==> config.mk <==
export PLATFORM = asap7
export DESIGN_NAME = grv_dispatch_ctrl
export DESIGN_NICKNAME = d
export VERILOG_FILES = /design/src/rtl/grv_dispatch_ctrl.sv
export SDC_FILE = /design/constraint.sdc
export NUM_CORES = 1
export LEC_CHECK = 0
export BUFFER_PORTS_ARGS = -buffer_cell BUFx4_ASAP7_75t_R
export CAP_MARGIN = 20
export CELL_PAD_IN_SITES_DETAIL_PLACEMENT = 2
export CELL_PAD_IN_SITES_GLOBAL_PLACEMENT = 2
export CORE_ASPECT_RATIO = 1.1
export CORE_MARGIN = 2
export CORE_UTILIZATION = 40
export CORNER = TC
export DETAILED_ROUTE_END_ITERATION = 8
export MAX_ROUTING_LAYER = M5
export PLACE_DENSITY = 0.92
export SLEW_MARGIN = 10
export SYNTH_ARGS = -nofsm -noshare
export SYNTH_HDL_FRONTEND = slang
export SYNTH_SLANG_ARGS = --single-unit
export TNS_END_PERCENT = 30
==> constraint.sdc <==
# times in ps, capacitances in fF
create_clock -name clk -period 821 [get_ports clk]
set_input_delay 164.2 -clock clk [delete_from_list [all_inputs] [get_ports clk]]
set_output_delay 164.2 -clock clk [all_outputs]
set_load 1 [all_outputs]
==> src/rtl/grv_dispatch_ctrl.sv <==
// Gaussian sample dispatcher: warm-up discard, 8-entry pair FIFO, 2-consumer round-robin.
// Optional GRV_SIGMA_SCALE_EN adds per-consumer Q4.4 sigma scaling of out_data.
module grv_dispatch_ctrl (
    input  logic               clk,
    input  logic               reset,
    input  logic               flush,
    output logic               rng_enable,
    input  logic signed [15:0] rng_grv1,
    input  logic signed [15:0] rng_grv2,
    input  logic               rng_valid,
    input  logic [1:0]         req,
`ifdef GRV_SIGMA_SCALE_EN
    input  logic [7:0]         sigma0,
    input  logic [7:0]         sigma1,
`endif
    output logic [1:0]         out_grant,
    output logic signed [15:0] out_data,
    output logic [3:0]         fifo_level,
    output logic               overflow
);

    localparam logic [0:0] WARMUP = 1'b0;
    localparam logic [0:0] RUN    = 1'b1;

    logic [0:0]       state, state_nxt;
    logic [1:0]       wcnt, wcnt_nxt;
    logic [7:0][15:0] mem;
    logic [2:0]       rd_ptr, wr_ptr;
    logic [3:0]       level_nxt;
    logic             rr_ptr, gsel;
    logic             run, pop, push, drop;
    logic signed [15:0] sample, disp;

    assign run    = (state == RUN);
    assign sample = $signed(mem[rd_ptr]);

    always_comb begin
        gsel = rr_ptr;
        if (!req[rr_ptr]) gsel = ~rr_ptr;
        // Pop and free-space decisions both use the pre-push, pre-pop level.
        pop  = run && (fifo_level != 4'd0) && (req != 2'b00) && !flush;
        push = run && rng_valid && (fifo_level <= 4'd6) && !flush;
        drop = run && rng_valid && (fifo_level > 4'd6) && !flush;
        level_nxt = fifo_level + {2'b00, push, 1'b0} - {3'b000, pop};
        if (flush) level_nxt = 4'd0;
        state_nxt = state;
        wcnt_nxt  = wcnt;
        if (flush) begin
            state_nxt = WARMUP;
            wcnt_nxt  = 2'd0;
        end else if (!run && rng_valid) begin
            wcnt_nxt = wcnt + 2'd1;
            if (wcnt == 2'd3) state_nxt = RUN;
        end
    end

`ifdef GRV_SIGMA_SCALE_EN
    logic [7:0]         sig;
    logic signed [24:0] prod, shf;
    always_comb begin
        sig  = gsel ? sigma1 : sigma0;
        prod = sample * $signed({1'b0, sig});
        shf  = prod >>> 4;
        if (shf > 25'sd32767)       disp = 16'sh7FFF;
        else if (shf < -25'sd32768) disp = 16'sh8000;
        else                        disp = shf[15:0];
    end
`else
    assign disp = sample;
`endif

    always_ff @(posedge clk) begin
        if (push) begin
            mem[wr_ptr]        <= rng_grv1;
            mem[wr_ptr + 3'd1] <= rng_grv2;
        end
    end

    always_ff @(posedge clk or posedge reset) begin
        if (reset) begin
            state      <= WARMUP;
            wcnt       <= 2'd0;
            fifo_level <= 4'd0;
            rd_ptr     <= 3'd0;
            wr_ptr     <= 3'd0;
            rng_enable <= 1'b0;
            out_grant  <= 2'b00;
            out_data   <= 16'sd0;
            overflow   <= 1'b0;
            rr_ptr     <= 1'b0;
        end else begin
            state      <= state_nxt;
            wcnt       <= wcnt_nxt;
            fifo_level <= level_nxt;
            rng_enable <= (state_nxt == WARMUP) || (level_nxt <= 4'd4);
            out_grant  <= pop ? (gsel ? 2'b10 : 2'b01) : 2'b00;
            if (pop) out_data <= disp;
            if (drop) overflow <= 1'b1;
            if (flush) begin
                rd_ptr <= 3'd0;
                wr_ptr <= 3'd0;
                rr_ptr <= 1'b0;
            end else begin
                if (pop)  rd_ptr <= rd_ptr + 3'd1;
                if (push) wr_ptr <= wr_ptr + 3'd2;
                // Next priority goes to the consumer after the one just served.
                if (pop)  rr_ptr <= ~gsel;
            end
        end
    end

endmodule

==> impl_metrics.json, run 1 <==
{
  "end_kind": "register",
  "async_flop_share_pct": 20.5,
  "seq_area_frac_synth_pct": 43.5,
  "min_from": "overflow",
  "pin_count": 62,
  "synthXorXnorAreaFrac_pct": 0.701,
  "post_synth_fa_ha_maj_area_fraction_pct": 0.293,
  "initial_core_util_pct": 40.7,
  "drive_gt1_share_pct": 37.7,
  "core_um2": 281,
  "rows": 65,
  "via_per_inst": 6.97,
  "synth_area_leaders": "DFFHQNx1 33%, DFFASRHQNx1 11%, AO21x2 8.9%",
  "setup_viol": 0,
  "wl_per_cell_um": 2.41,
  "fmax_mhz": 2100,
  "max_slew_margin_pct": 0.825,
  "r2r_cells": 8,
  "die-area_um2": 438,
  "whs_path_depth": 1,
  "ys_ff_latch": 161,
  "drt-initial-drc-count": 178,
  "final.period_utilization_pct": 58.1,
  "routabilityCongestion": 0.573,
  "synth.distinct_cells": 37,
  "stdcell_count": 1034,
  "vdd_drop_max_uv": 1470,
  "finalHoldViolations": 0,
  "rsz0062_at_grt": "false",
  "cp_slowest_stage_delay_ps": 95,
  "syn_area_um2": 114,
  "routed_wl_mm": 2.49,
  "fp.dieW_um": 20.1,
  "synth_compound_area_share_pct": 22.8,
  "cts_resized": 0,
  "synth_cells": 831,
  "status": "finished, final reports clean",
  "whs_endpoint": "overflow",
  "synth.most_common_cell": "DFFHQNx1",
  "cts-buffers-inserted": 17,
  "fillerInstances": 1690,
  "clk_pin_slew_ps": 19,
  "htree_levels": 4,
  "yosysTopAreaCell": "DFFHQNx1",
  "clk_path_buf_depth": 2,
  "grt_use_total_pct": 8.92,
  "cts_tree": "built",
  "gr-total-overflow": 0,
  "worstReg2RegStart": "run",
  "synth_comb_area_leader": "compound AO/OA/AOI/OAI gates",
  "grt_pass1_vias": 7079,
  "critPathBufInv": 3,
  "route.vias.total": 7205,
  "synth_top_flop_cell": "DFFHQNx1",
  "cts_hold_buf": 0,
  "startpoint_type": "input port",
  "place_inst": 1002,
  "ys_warn_count": 1,
  "postCtsSetupBuffers": 0,
  "synth.top_cells.by_count": "128 x DFFHQNx1, 115 x NOR2x1, 102 x INVx1",
  "power.leakage_nw": 113,
  "cts.sink_count": 161,
  "drc": 0,
  "firstDrtPassIters": 3,
  "max_slew.worst_pin.slew_ps": 317,
  "pre_cts_ws_ps": 265,
  "rr_endpoint": "rng_enable",
  "clk_latency_ps": 87,
  "portBuffers": 61,
  "cp.required_ps": 884,
  "synthSimpleGateAreaFrac_pct": 22.4,
  "crit_top_cell": "INVx1",
  "power_density_nw_per_um2": 4560,
  "area_delta_synth_final_pct": 8.69,
  "grt_max_degree": 130,
  "path_class": "input port to register",
  "post-dp-hpwl_mm": 1.65,
  "n_antenna_cell": 0,
  "ant_nets": 0,
  "synth.avg_cell_area_um2": 0.138,
  "path_delay_family": "simple AND/OR/NAND/NOR gates",
  "cts-root-buf": "BUFx4",
  "layout.nets": 930,
  "slew_violations": 0,
  "critical_path.cell_chain": "BUFx4 -> OR2x2 -> NOR3x2 -> INVx1 -> OAI22x1 -> FAx1 -> INVx1 -> AO221x1 -> AO31x2",
  "min_period_ps": 477,
  "die_y_um": 21.7,
  "grt_pass1_wl_mm": 3.88,
  "critPathMaxFanout": 37,
  "fin_ws_ps": 344,
  "cp_slowest_cell": "NOR3x2",
  "hp-class": "register to register",
  "maxCapViolCount": 0,
  "r2r_setup_slack_ps": 367,
  "post-route-util_pct": 44.2,
  "setup_tns_ps": 0,
  "yosysTopAreaCellShare_pct": 32.6,
  "finClkSkew_ps": 7.40,
  "arrival_ps": 539
}
-- through the flow --
stage	area, um2	hold WS (ps)	total power [mW]
2_1_floorplan	116	53.7	0.345
3_3_place_gp	119	56.0	0.366
3_5_place_dp	119	56.7	0.368
4_1_cts	124	56.5	0.571
5_1_grt	124	57.7	0.583
6_report	124	55.4	0.567
-- state kept, by name (all words and copies together), names as in the netlist --
| signal | flops |
|---|---|
| mem | 128 |
| out_data | 16 |
| fifo_level | 4 |
| rd_ptr | 3 |
| out_grant | 2 |
| wcnt | 2 |
| wr_ptr | 2 |
| overflow | 1 |
| rng_enable | 1 |
| rr_ptr | 1 |
| run | 1 |
-- per-layer routing --
layer	wire length [um]	vias up	part of all wire, %	track usage, %
M1	-	2804	-	-
M2	1010	4091	40	15.2
M3	1270	260	51	14.3
M4	151	50	6.1	1.82
M5	59	0	2.4	1.82
M6	0	0	0	-
M7	0	-	0	-
-- worst reg2reg max path: cells and delay by family, from the launching register on --
| kind | cells | stage delay [ps] |
|---|---|---|
| compound gates | 3 | 83 |
| fa+ha+maj | 1 | 56 |
| buf+inv | 2 | 66 |
| flops | 1 | 91 |
| simple gates | 2 | 144 |
-- cell type report --
type                            count  area (um2)  area share [%]
Clock inverter                      6       0.525           0.422
Tap cell                          130        3.79            3.05
Multi-Input combinational cell    508        52.8            42.5
Clock buffer                       26        4.65            3.74
Inverter                          103        4.53            3.64
Sequential cell                   161        49.8            40.1
Tie cell                           33        1.44            1.16
Timing Repair Buffer               67        6.81            5.47
-- cell usage in the layout (no fill, tap or decap), drive strengths merged, types with 2 or more instances in the layout --
master	instances
OR3	34
AND3	2
AND5	4
XNOR2	5
AND4	3
AO31	18
NOR3	2
TIEHI	33
AO21	132
DFFHQN	128
OAI21	2
NAND2	67
OR2	2
AND2	42
AOI21	4
NOR2	116
BUF	93
INV	109
OR4	3
DFFASRHQN	33
OA31	2
OA211	64
-- worst max path at each step --
stage          slack, ps   from  cells after the start    endpoint
6_report             344  flush                      9  rng_enable
5_1_grt              339  flush                      9  rng_enable
4_1_cts              347  flush                      9  rng_enable
3_5_place_dp         265  flush                      9  rng_enable
3_3_place_gp         273  flush                      9  rng_enable
2_1_floorplan        353  flush                     10  rng_enable
-- logic make-up (layout without fill, tap and decap cells) --
group,after synthesis,in the layout
AOI/OAI and AO/OA,224,224
xor gates and xnor gates,5,5
adders and majority gates,2,2
buffers and inverters,161,202
DFF,161,161
other,1,33
and+or+nand+nor,277,277
-- where the power goes --
part           internal (mW)  switching [mW]  total [mW]
Sequential             0.254          0.0177       0.272
Clock                  0.118          0.0884       0.206
Combinational         0.0569          0.0328      0.0897
Total                  0.428           0.139       0.567
Power figures use the tool's default switching activity.
==> inputs of run 2 (changes only) <==
--- a/config.mk
+++ b/config.mk
@@ -5,6 +5,7 @@
 export SDC_FILE = /design/constraint.sdc
 export NUM_CORES = 1
 export LEC_CHECK = 0
+export ABC_AREA = 1
 export BUFFER_PORTS_ARGS = -buffer_cell BUFx4_ASAP7_75t_R
 export CAP_MARGIN = 20
 export CELL_PAD_IN_SITES_DETAIL_PLACEMENT = 2
==> constraint.sdc (replaced) <==
# times in ps, capacitances in fF
create_clock -name clk -period 440 [get_ports clk]
set_input_delay 88 -clock clk [delete_from_list [all_inputs] [get_ports clk]]
set_output_delay 88 -clock clk [all_outputs]
set_load 1 [all_outputs]
==> run 2 against run 1 <==
Against the previous run:
- utilization rose by 1.8 points
- combinational power rose by 44%
- clock power rose by 100%
- first-iteration DRC count fell by 12%
- hold slack got worse by 25 ps
- wire length fell by 4.3%
- flip-flop and latch count did not move
- total power rose by 82%
- area after synthesis fell by 9.2%
- critical path type is now register to register
==> impl_metrics.json, run 2 <==
{
  "status": "finished, final reports clean",
  "setup_viol": 0,
  "pin_count": 62,
  "clk_pin_slew_ps": 18,
  "clk_latency_ps": 88,
  "initial_core_util_pct": 40.6,
  "r2r_setup_slack_ps": 81,
  "clk_path_buf_depth": 2,
  "min_period_ps": 359,
  "end_kind": "register",
  "die-area_um2": 405,
  "final_common_cell": "AO21x1",
  "cp.required_ps": 518,
  "synth.avg_cell_area_um2": 0.137,
  "cts_resized": 0,
  "cts.sink_count": 161,
  "fmax_mhz": 2780,
  "critPathMaxFanout": 64,
  "synth.distinct_cells": 32,
  "vdd_drop_max_uv": 2780,
  "grt_pass1_vias": 6851,
  "rsz0062_at_grt": "false",
  "fp.dieW_um": 19.4,
  "critical_path.cell_chain": "NOR2x1 -> AOI21x1 -> NAND2x2 -> INVx2 -> AND3x2 -> BUFx10 -> NOR2x1 -> AO21x2",
  "synth.top_cells.by_count": "249 x AO21x1, 136 x NOR2x1, 128 x DFFHQNx1",
  "synth_cells": 760,
  "cts-root-buf": "BUFx4",
  "arrival_ps": 437,
  "whs_ps": 30.4,
  "routabilityCongestion": 0.575,
  "grt_use_total_pct": 9.43,
  "register_area_um2": 49.8,
  "drc": 0,
  "ant_nets": 0,
  "portBuffers": 61,
  "fillerInstances": 1542,
  "drive_gt1_share_pct": 20.5,
  "cts_tree": "built",
  "cts-buffers-inserted": 17,
  "async_flop_share_pct": 20.5,
  "setup_tns_ps": 0,
  "multi_input_area_um2": 46.6,
  "stdcell_area_um2": 118,
  "hp-class": "input port to register",
  "seq_area_frac_synth_pct": 47.9,
  "finalHoldViolations": 0,
  "gr-total-overflow": 0,
  "layout.nets": 874,
  "max_slew_margin_pct": 32.4,
  "htree_levels": 4,
  "ys_warn_count": 1,
  "postCtsSetupBuffers": 0,
  "dpl_cell_area_um2": 112,
  "rows": 62,
  "drt-initial-drc-count": 157,
  "synth_top_flop_cell": "DFFHQNx1",
  "area_delta_synth_final_pct": 13.1,
  "via_per_inst": 7.01,
  "yosysTopAreaCell": "DFFHQNx1",
  "cp_slowest_cell": "DFFASRHQNx1",
  "power.leakage_nw": 109,
  "largest_reg_flops": 128,
  "synth.most_common_cell": "AO21x1",
  "core_um2": 256,
  "firstDrtPassIters": 4,
  "max_slew.worst_pin.slew_ps": 216,
  "final_cell_mix": "249 x AO21x1, 136 x NOR2x1, 128 x DFFHQNx1",
  "path_class": "register to register",
  "cp_slowest_stage_delay_ps": 76,
  "final.period_utilization_pct": 81.6,
  "route.vias.total": 6809,
  "startpoint_type": "register",
  "power_density_nw_per_um2": 8810,
  "stdcell_count": 972,
  "grt_max_degree": 65,
  "n_antenna_cell": 0,
  "crit_top_cell": "NOR2x1",
  "place_inst": 940,
  "ys_ff_latch": 161,
  "cts_hold_buf": 0,
  "routed_wl_mm": 2.38,
  "post-dp-hpwl_mm": 1.53,
  "largestRegisters": "mem x128, out_data x16, fifo_level x4",
  "yosysTopAreaCellShare_pct": 35.9,
  "synth_area_leaders": "DFFHQNx1 36%, AO21x1 21%, DFFASRHQNx1 12%",
  "die_y_um": 20.9,
  "wl_per_cell_um": 2.45,
  "maxCapViolCount": 0,
  "largest_register": "mem",
  "grt_pass1_wl_mm": 3.73,
  "syn_area_um2": 104,
  "slew_violations": 0,
  "power.total_mw": 1.04,
  "finClkSkew_ps": 6.75
}
==> run 2: logic make-up (layout without fill, tap and decap cells) <==
family / count (synthesis) / count (layout) / share of synthesized area, %
AND/OR/NAND/NOR: 197 / 197 / 17.0
AO/OA/AOI/OAI: 307 / 307 / 27.6
flip-flops: 161 / 161 / 47.9
adder cells (fa/ha/maj): 1 / 1 / 0.196
other: 1 / 33 / 0.0421
buffers and inverters: 93 / 149 / 7.22
==> run 2: area by class of cell <==
cell class                 count  area share (%)
tap                          124            3.08
tie                           33            1.23
clock buffer                  22            3.91
sequential                   161            42.4
multi-input combinational    505            39.6
inverter                      40            1.61
timing repair buffer          77            6.93
clock inverter                10            1.23
==> run 2: routing by layer <==
layer,track usage [%],up-vias,wire (um)
M2,15.9,3822,951
M5,2.20,0,75
M1,-,2669,-
M4,2.14,45,161
M3,15.0,273,1200
M7,-,-,0
M6,-,0,0
==> run 2: metrics by stage <==
step | utilization [%] | setup slack [ps]
CTS | 46.0 | 114
floorplan | - | 120
global route | 46.0 | 66.4
detailed placement | 43.6 | 73.4
finish | 46.0 | 80.8
global placement | 43.6 | 77.8
==> run 2: worst paths after layout <==
kind                                from     endpoint  cells past startpoint
setup / recovery           fifo_level[0]      mem[54]                      8
hold / removal                     flush       rr_ptr                      2
setup reg to reg           fifo_level[0]      mem[54]                      8
hold reg to reg              out_data[3]  out_data[3]                      1
max in group asynchronous          reset    wr_ptr[2]                      3
min in group asynchronous          reset  out_data[4]                      3
==> run 2: critical path, delay by kind of cell, from the launching register on <==
family                 cells  cell delay [ps]
AND/OR/NAND/NOR            4              108
flip-flops                 1               76
AO/OA/AOI/OAI              2               62
buffers and inverters      2               40
==> run 2: where the power goes <==
part | switching, mW | internal [mW] | leakage, nW | total [mW]
sequential | 0.0257 | 0.466 | 33.3 | 0.492
clock | 0.184 | 0.230 | 8.15 | 0.414
combinational | 0.0506 | 0.0782 | 67.5 | 0.129
==> inputs of run 3 (changes only) <==
--- a/config.mk
+++ b/config.mk
@@ -5,18 +5,18 @@
 export SDC_FILE = /design/constraint.sdc
 export NUM_CORES = 1
 export LEC_CHECK = 0
-export ABC_AREA = 1
+export ABC_AREA = 0
 export BUFFER_PORTS_ARGS = -buffer_cell BUFx4_ASAP7_75t_R
 export CAP_MARGIN = 20
 export CELL_PAD_IN_SITES_DETAIL_PLACEMENT = 2
 export CELL_PAD_IN_SITES_GLOBAL_PLACEMENT = 2
 export CORE_ASPECT_RATIO = 1.1
 export CORE_MARGIN = 2
-export CORE_UTILIZATION = 40
+export CORE_UTILIZATION = 37
 export CORNER = TC
 export DETAILED_ROUTE_END_ITERATION = 8
 export MAX_ROUTING_LAYER = M5
-export PLACE_DENSITY = 0.92
+export PLACE_DENSITY = 0.9
 export SLEW_MARGIN = 10
 export SYNTH_ARGS = -nofsm -noshare
 export SYNTH_HDL_FRONTEND = slang
==> constraint.sdc (replaced) <==
# times in ps, capacitances in fF
create_clock -name clk -period 320 [get_ports clk]
set_input_delay 64 -clock clk [delete_from_list [all_inputs] [get_ports clk]]
set_output_delay 64 -clock clk [all_outputs]
set_load 1 [all_outputs]
==> run 3 against run 2 <==
Against the previous run:
- the flow now finishes with violations (negative setup slack)
- non-clock buffer count is 21 higher
- die area is 15% higher
- combinational power is 82% higher
- register-to-register slack worse by 90 ps
- wire length is 9.3% higher
- total power is 52% higher
- sequential share of layout area is 3.9 points lower
- sequential power is 41% higher
- clock power is 56% higher
- worst setup slack worse by 90 ps
- flip-flop and latch count stayed put
- critical path type unchanged
- critical endpoint is now out_data[9]
==> impl_metrics.json, run 3 (same netlist as run 1, synthesis figures left out) <==
{
  "routed_wl_mm": 2.61,
  "vdd_drop_max_uv": 4040,
  "end_kind": "register",
  "routabilityCongestion": 0.580,
  "max_slew.worst_pin.slew_ps": 222,
  "stdcell_area_um2": 130,
  "dpl_cell_area_um2": 122,
  "whs_endpoint": "mem[80]",
  "initial_core_util_pct": 37.9,
  "finClkSkew_ps": 6.30,
  "p_sw_mw": 0.373,
  "grt_use_total_pct": 8.93,
  "n_antenna_cell": 0,
  "fin_ws_ps": -9.27,
  "power_density_nw_per_um2": 12200,
  "cts-buffers-inserted": 17,
  "power.leakage_nw": 124,
  "clk_latency_ps": 86,
  "gr-total-overflow": 0,
  "grt_pass1_vias": 7221,
  "area_delta_synth_final_pct": 13.2,
  "drive_gt1_share_pct": 40.0,
  "route.vias.total": 7347,
  "largest_reg_flops": 128,
  "rsz0062_at_grt": "true",
  "cts_hold_buf": 0,
  "die_y_um": 22.4,
  "clockPowerShare_pct": 41.0,
  "final_common_cell": "DFFHQNx1",
  "violations": "negative setup slack",
  "status": "finished, violations left",
  "r2r_setup_slack_ps": -9,
  "final_cell_mix": "128 x DFFHQNx1, 115 x NOR2x1, 100 x INVx1, 100 x AO21x2, 67 x NAND2x1",
  "maxCapViolCount": 0,
  "pre_cts_ws_ps": -9.41,
  "clk_path_buf_depth": 2,
  "largestRegisters": "mem x128, out_data x16, fifo_level x4",
  "startpoint_type": "register",
  "layout.nets": 961,
  "seqPwrFrac_pct": 44.1,
  "via_per_inst": 6.87,
  "rows": 67,
  "fmax_mhz": 3040,
  "post-dp-hpwl_mm": 1.81,
  "min_from": "rng_grv2[0]",
  "p_int_mw": 1.20,
  "worstReg2RegStart": "rd_ptr[1]",
  "max_slew_margin_pct": 30.7,
  "stdcell_count": 1069,
  "path_class": "register to register",
  "grt_max_degree": 86,
  "ant_nets": 0,
  "setup_tns_ps": -57.3,
  "finalHoldViolations": 0,
  "switching_share_pct": 23.6,
  "firstDrtPassIters": 4,
  "cts-root-buf": "BUFx4",
  "min_period_ps": 329,
  "combPwrFrac_pct": 14.9,
  "place_inst": 1032,
  "final.period_utilization_pct": 103,
  "core_um2": 302,
  "grt_pass1_wl_mm": 4.04,
  "drc": 0,
  "slew_violations": 0,
  "htree_levels": 4,
  "whs_path_depth": 2,
  "hp-class": "input port to register",
  "post-route-util_pct": 42.9,
  "drt-initial-drc-count": 234,
  "die-area_um2": 466,
  "arrival_ps": 407,
  "wl_per_cell_um": 2.44,
  "portBuffers": 61,
  "largest_register": "mem",
  "whs_ps": 7.99,
  "setup_viol": 11,
  "power.total_mw": 1.58,
  "cts.sink_count": 161,
  "critPathMaxFanout": 85,
  "cp.required_ps": 398,
  "r2r_cells": 4,
  "rr_endpoint": "out_data[9]",
  "clk_pin_slew_ps": 19,
  "pin_count": 62,
  "cts_tree": "built",
  "fillerInstances": 1780,
  "fp.dieW_um": 20.8
}
[run 3: cell count changes in the layout (fill, tap and decap cells not counted), moves of 21 or more]
cell / change
AND2x2: +22
AO21x1: -217
AO21x2: +72
INVx1: +67
NAND2x1: +59
NOR2x1: -21
OA211x2: +64
OR3x1: +32
[run 3: critical path: stages (launching register included)]
cell and delay [ps]:
DFFASRHQNx1 77, BUFx24 41, OA211x2 79, OR3x1 34, AO31x2 21
[run 3: how the worst max path moves through the flow]
stage | start | end | cells past startpoint
finish | rd_ptr[1] | out_data[9] | 4
global route | fifo_level[1] | rng_enable | 8
CTS | fifo_level[1] | rng_enable | 8
detailed placement | flush | rng_enable | 8
global placement | flush | rng_enable | 8
floorplan | fifo_level[3] | rng_enable | 9
[run 3: what timing repair did]
action	4_1_cts	5_1_grt
setup buffers	5	0
pin swaps	4	1
gates resized for setup	0	2
setup endpoints to repair	1	3
[run 3: area by class of cell]
cell class | count | area, um2 | share of cell area [%]
Sequential cell | 161 | 49.8 | 38.5
Clock buffer | 27 | 6.04 | 4.66
Tie cell | 33 | 1.44 | 1.11
Timing Repair Buffer | 98 | 10.2 | 7.90
Multi-Input combinational cell | 508 | 52.8 | 40.8
Inverter | 103 | 4.59 | 3.54
Clock inverter | 5 | 0.685 | 0.529
Tap cell | 134 | 3.91 | 3.02
[run 3: power by group through the flow]
stage	combinational, mW	sequential, mW	clock, mW
3_5_place_dp	0.234	0.713	0
2_1_floorplan	0.177	0.707	0
6_report	0.235	0.695	0.647
4_1_cts	0.238	0.696	0.651
3_3_place_gp	0.230	0.712	0
5_1_grt	0.249	0.698	0.670
[run 3: metal layers]
layer	vias up	global-route usage, %	wire [um]	part of all wire, %
M1	2866	-	-	-
M2	4147	14.9	1020	39
M3	278	14.3	1330	51
M4	56	2.16	185	7.1
M5	0	1.85	73	2.8
M6	0	-	0	0
M7	-	-	0	0
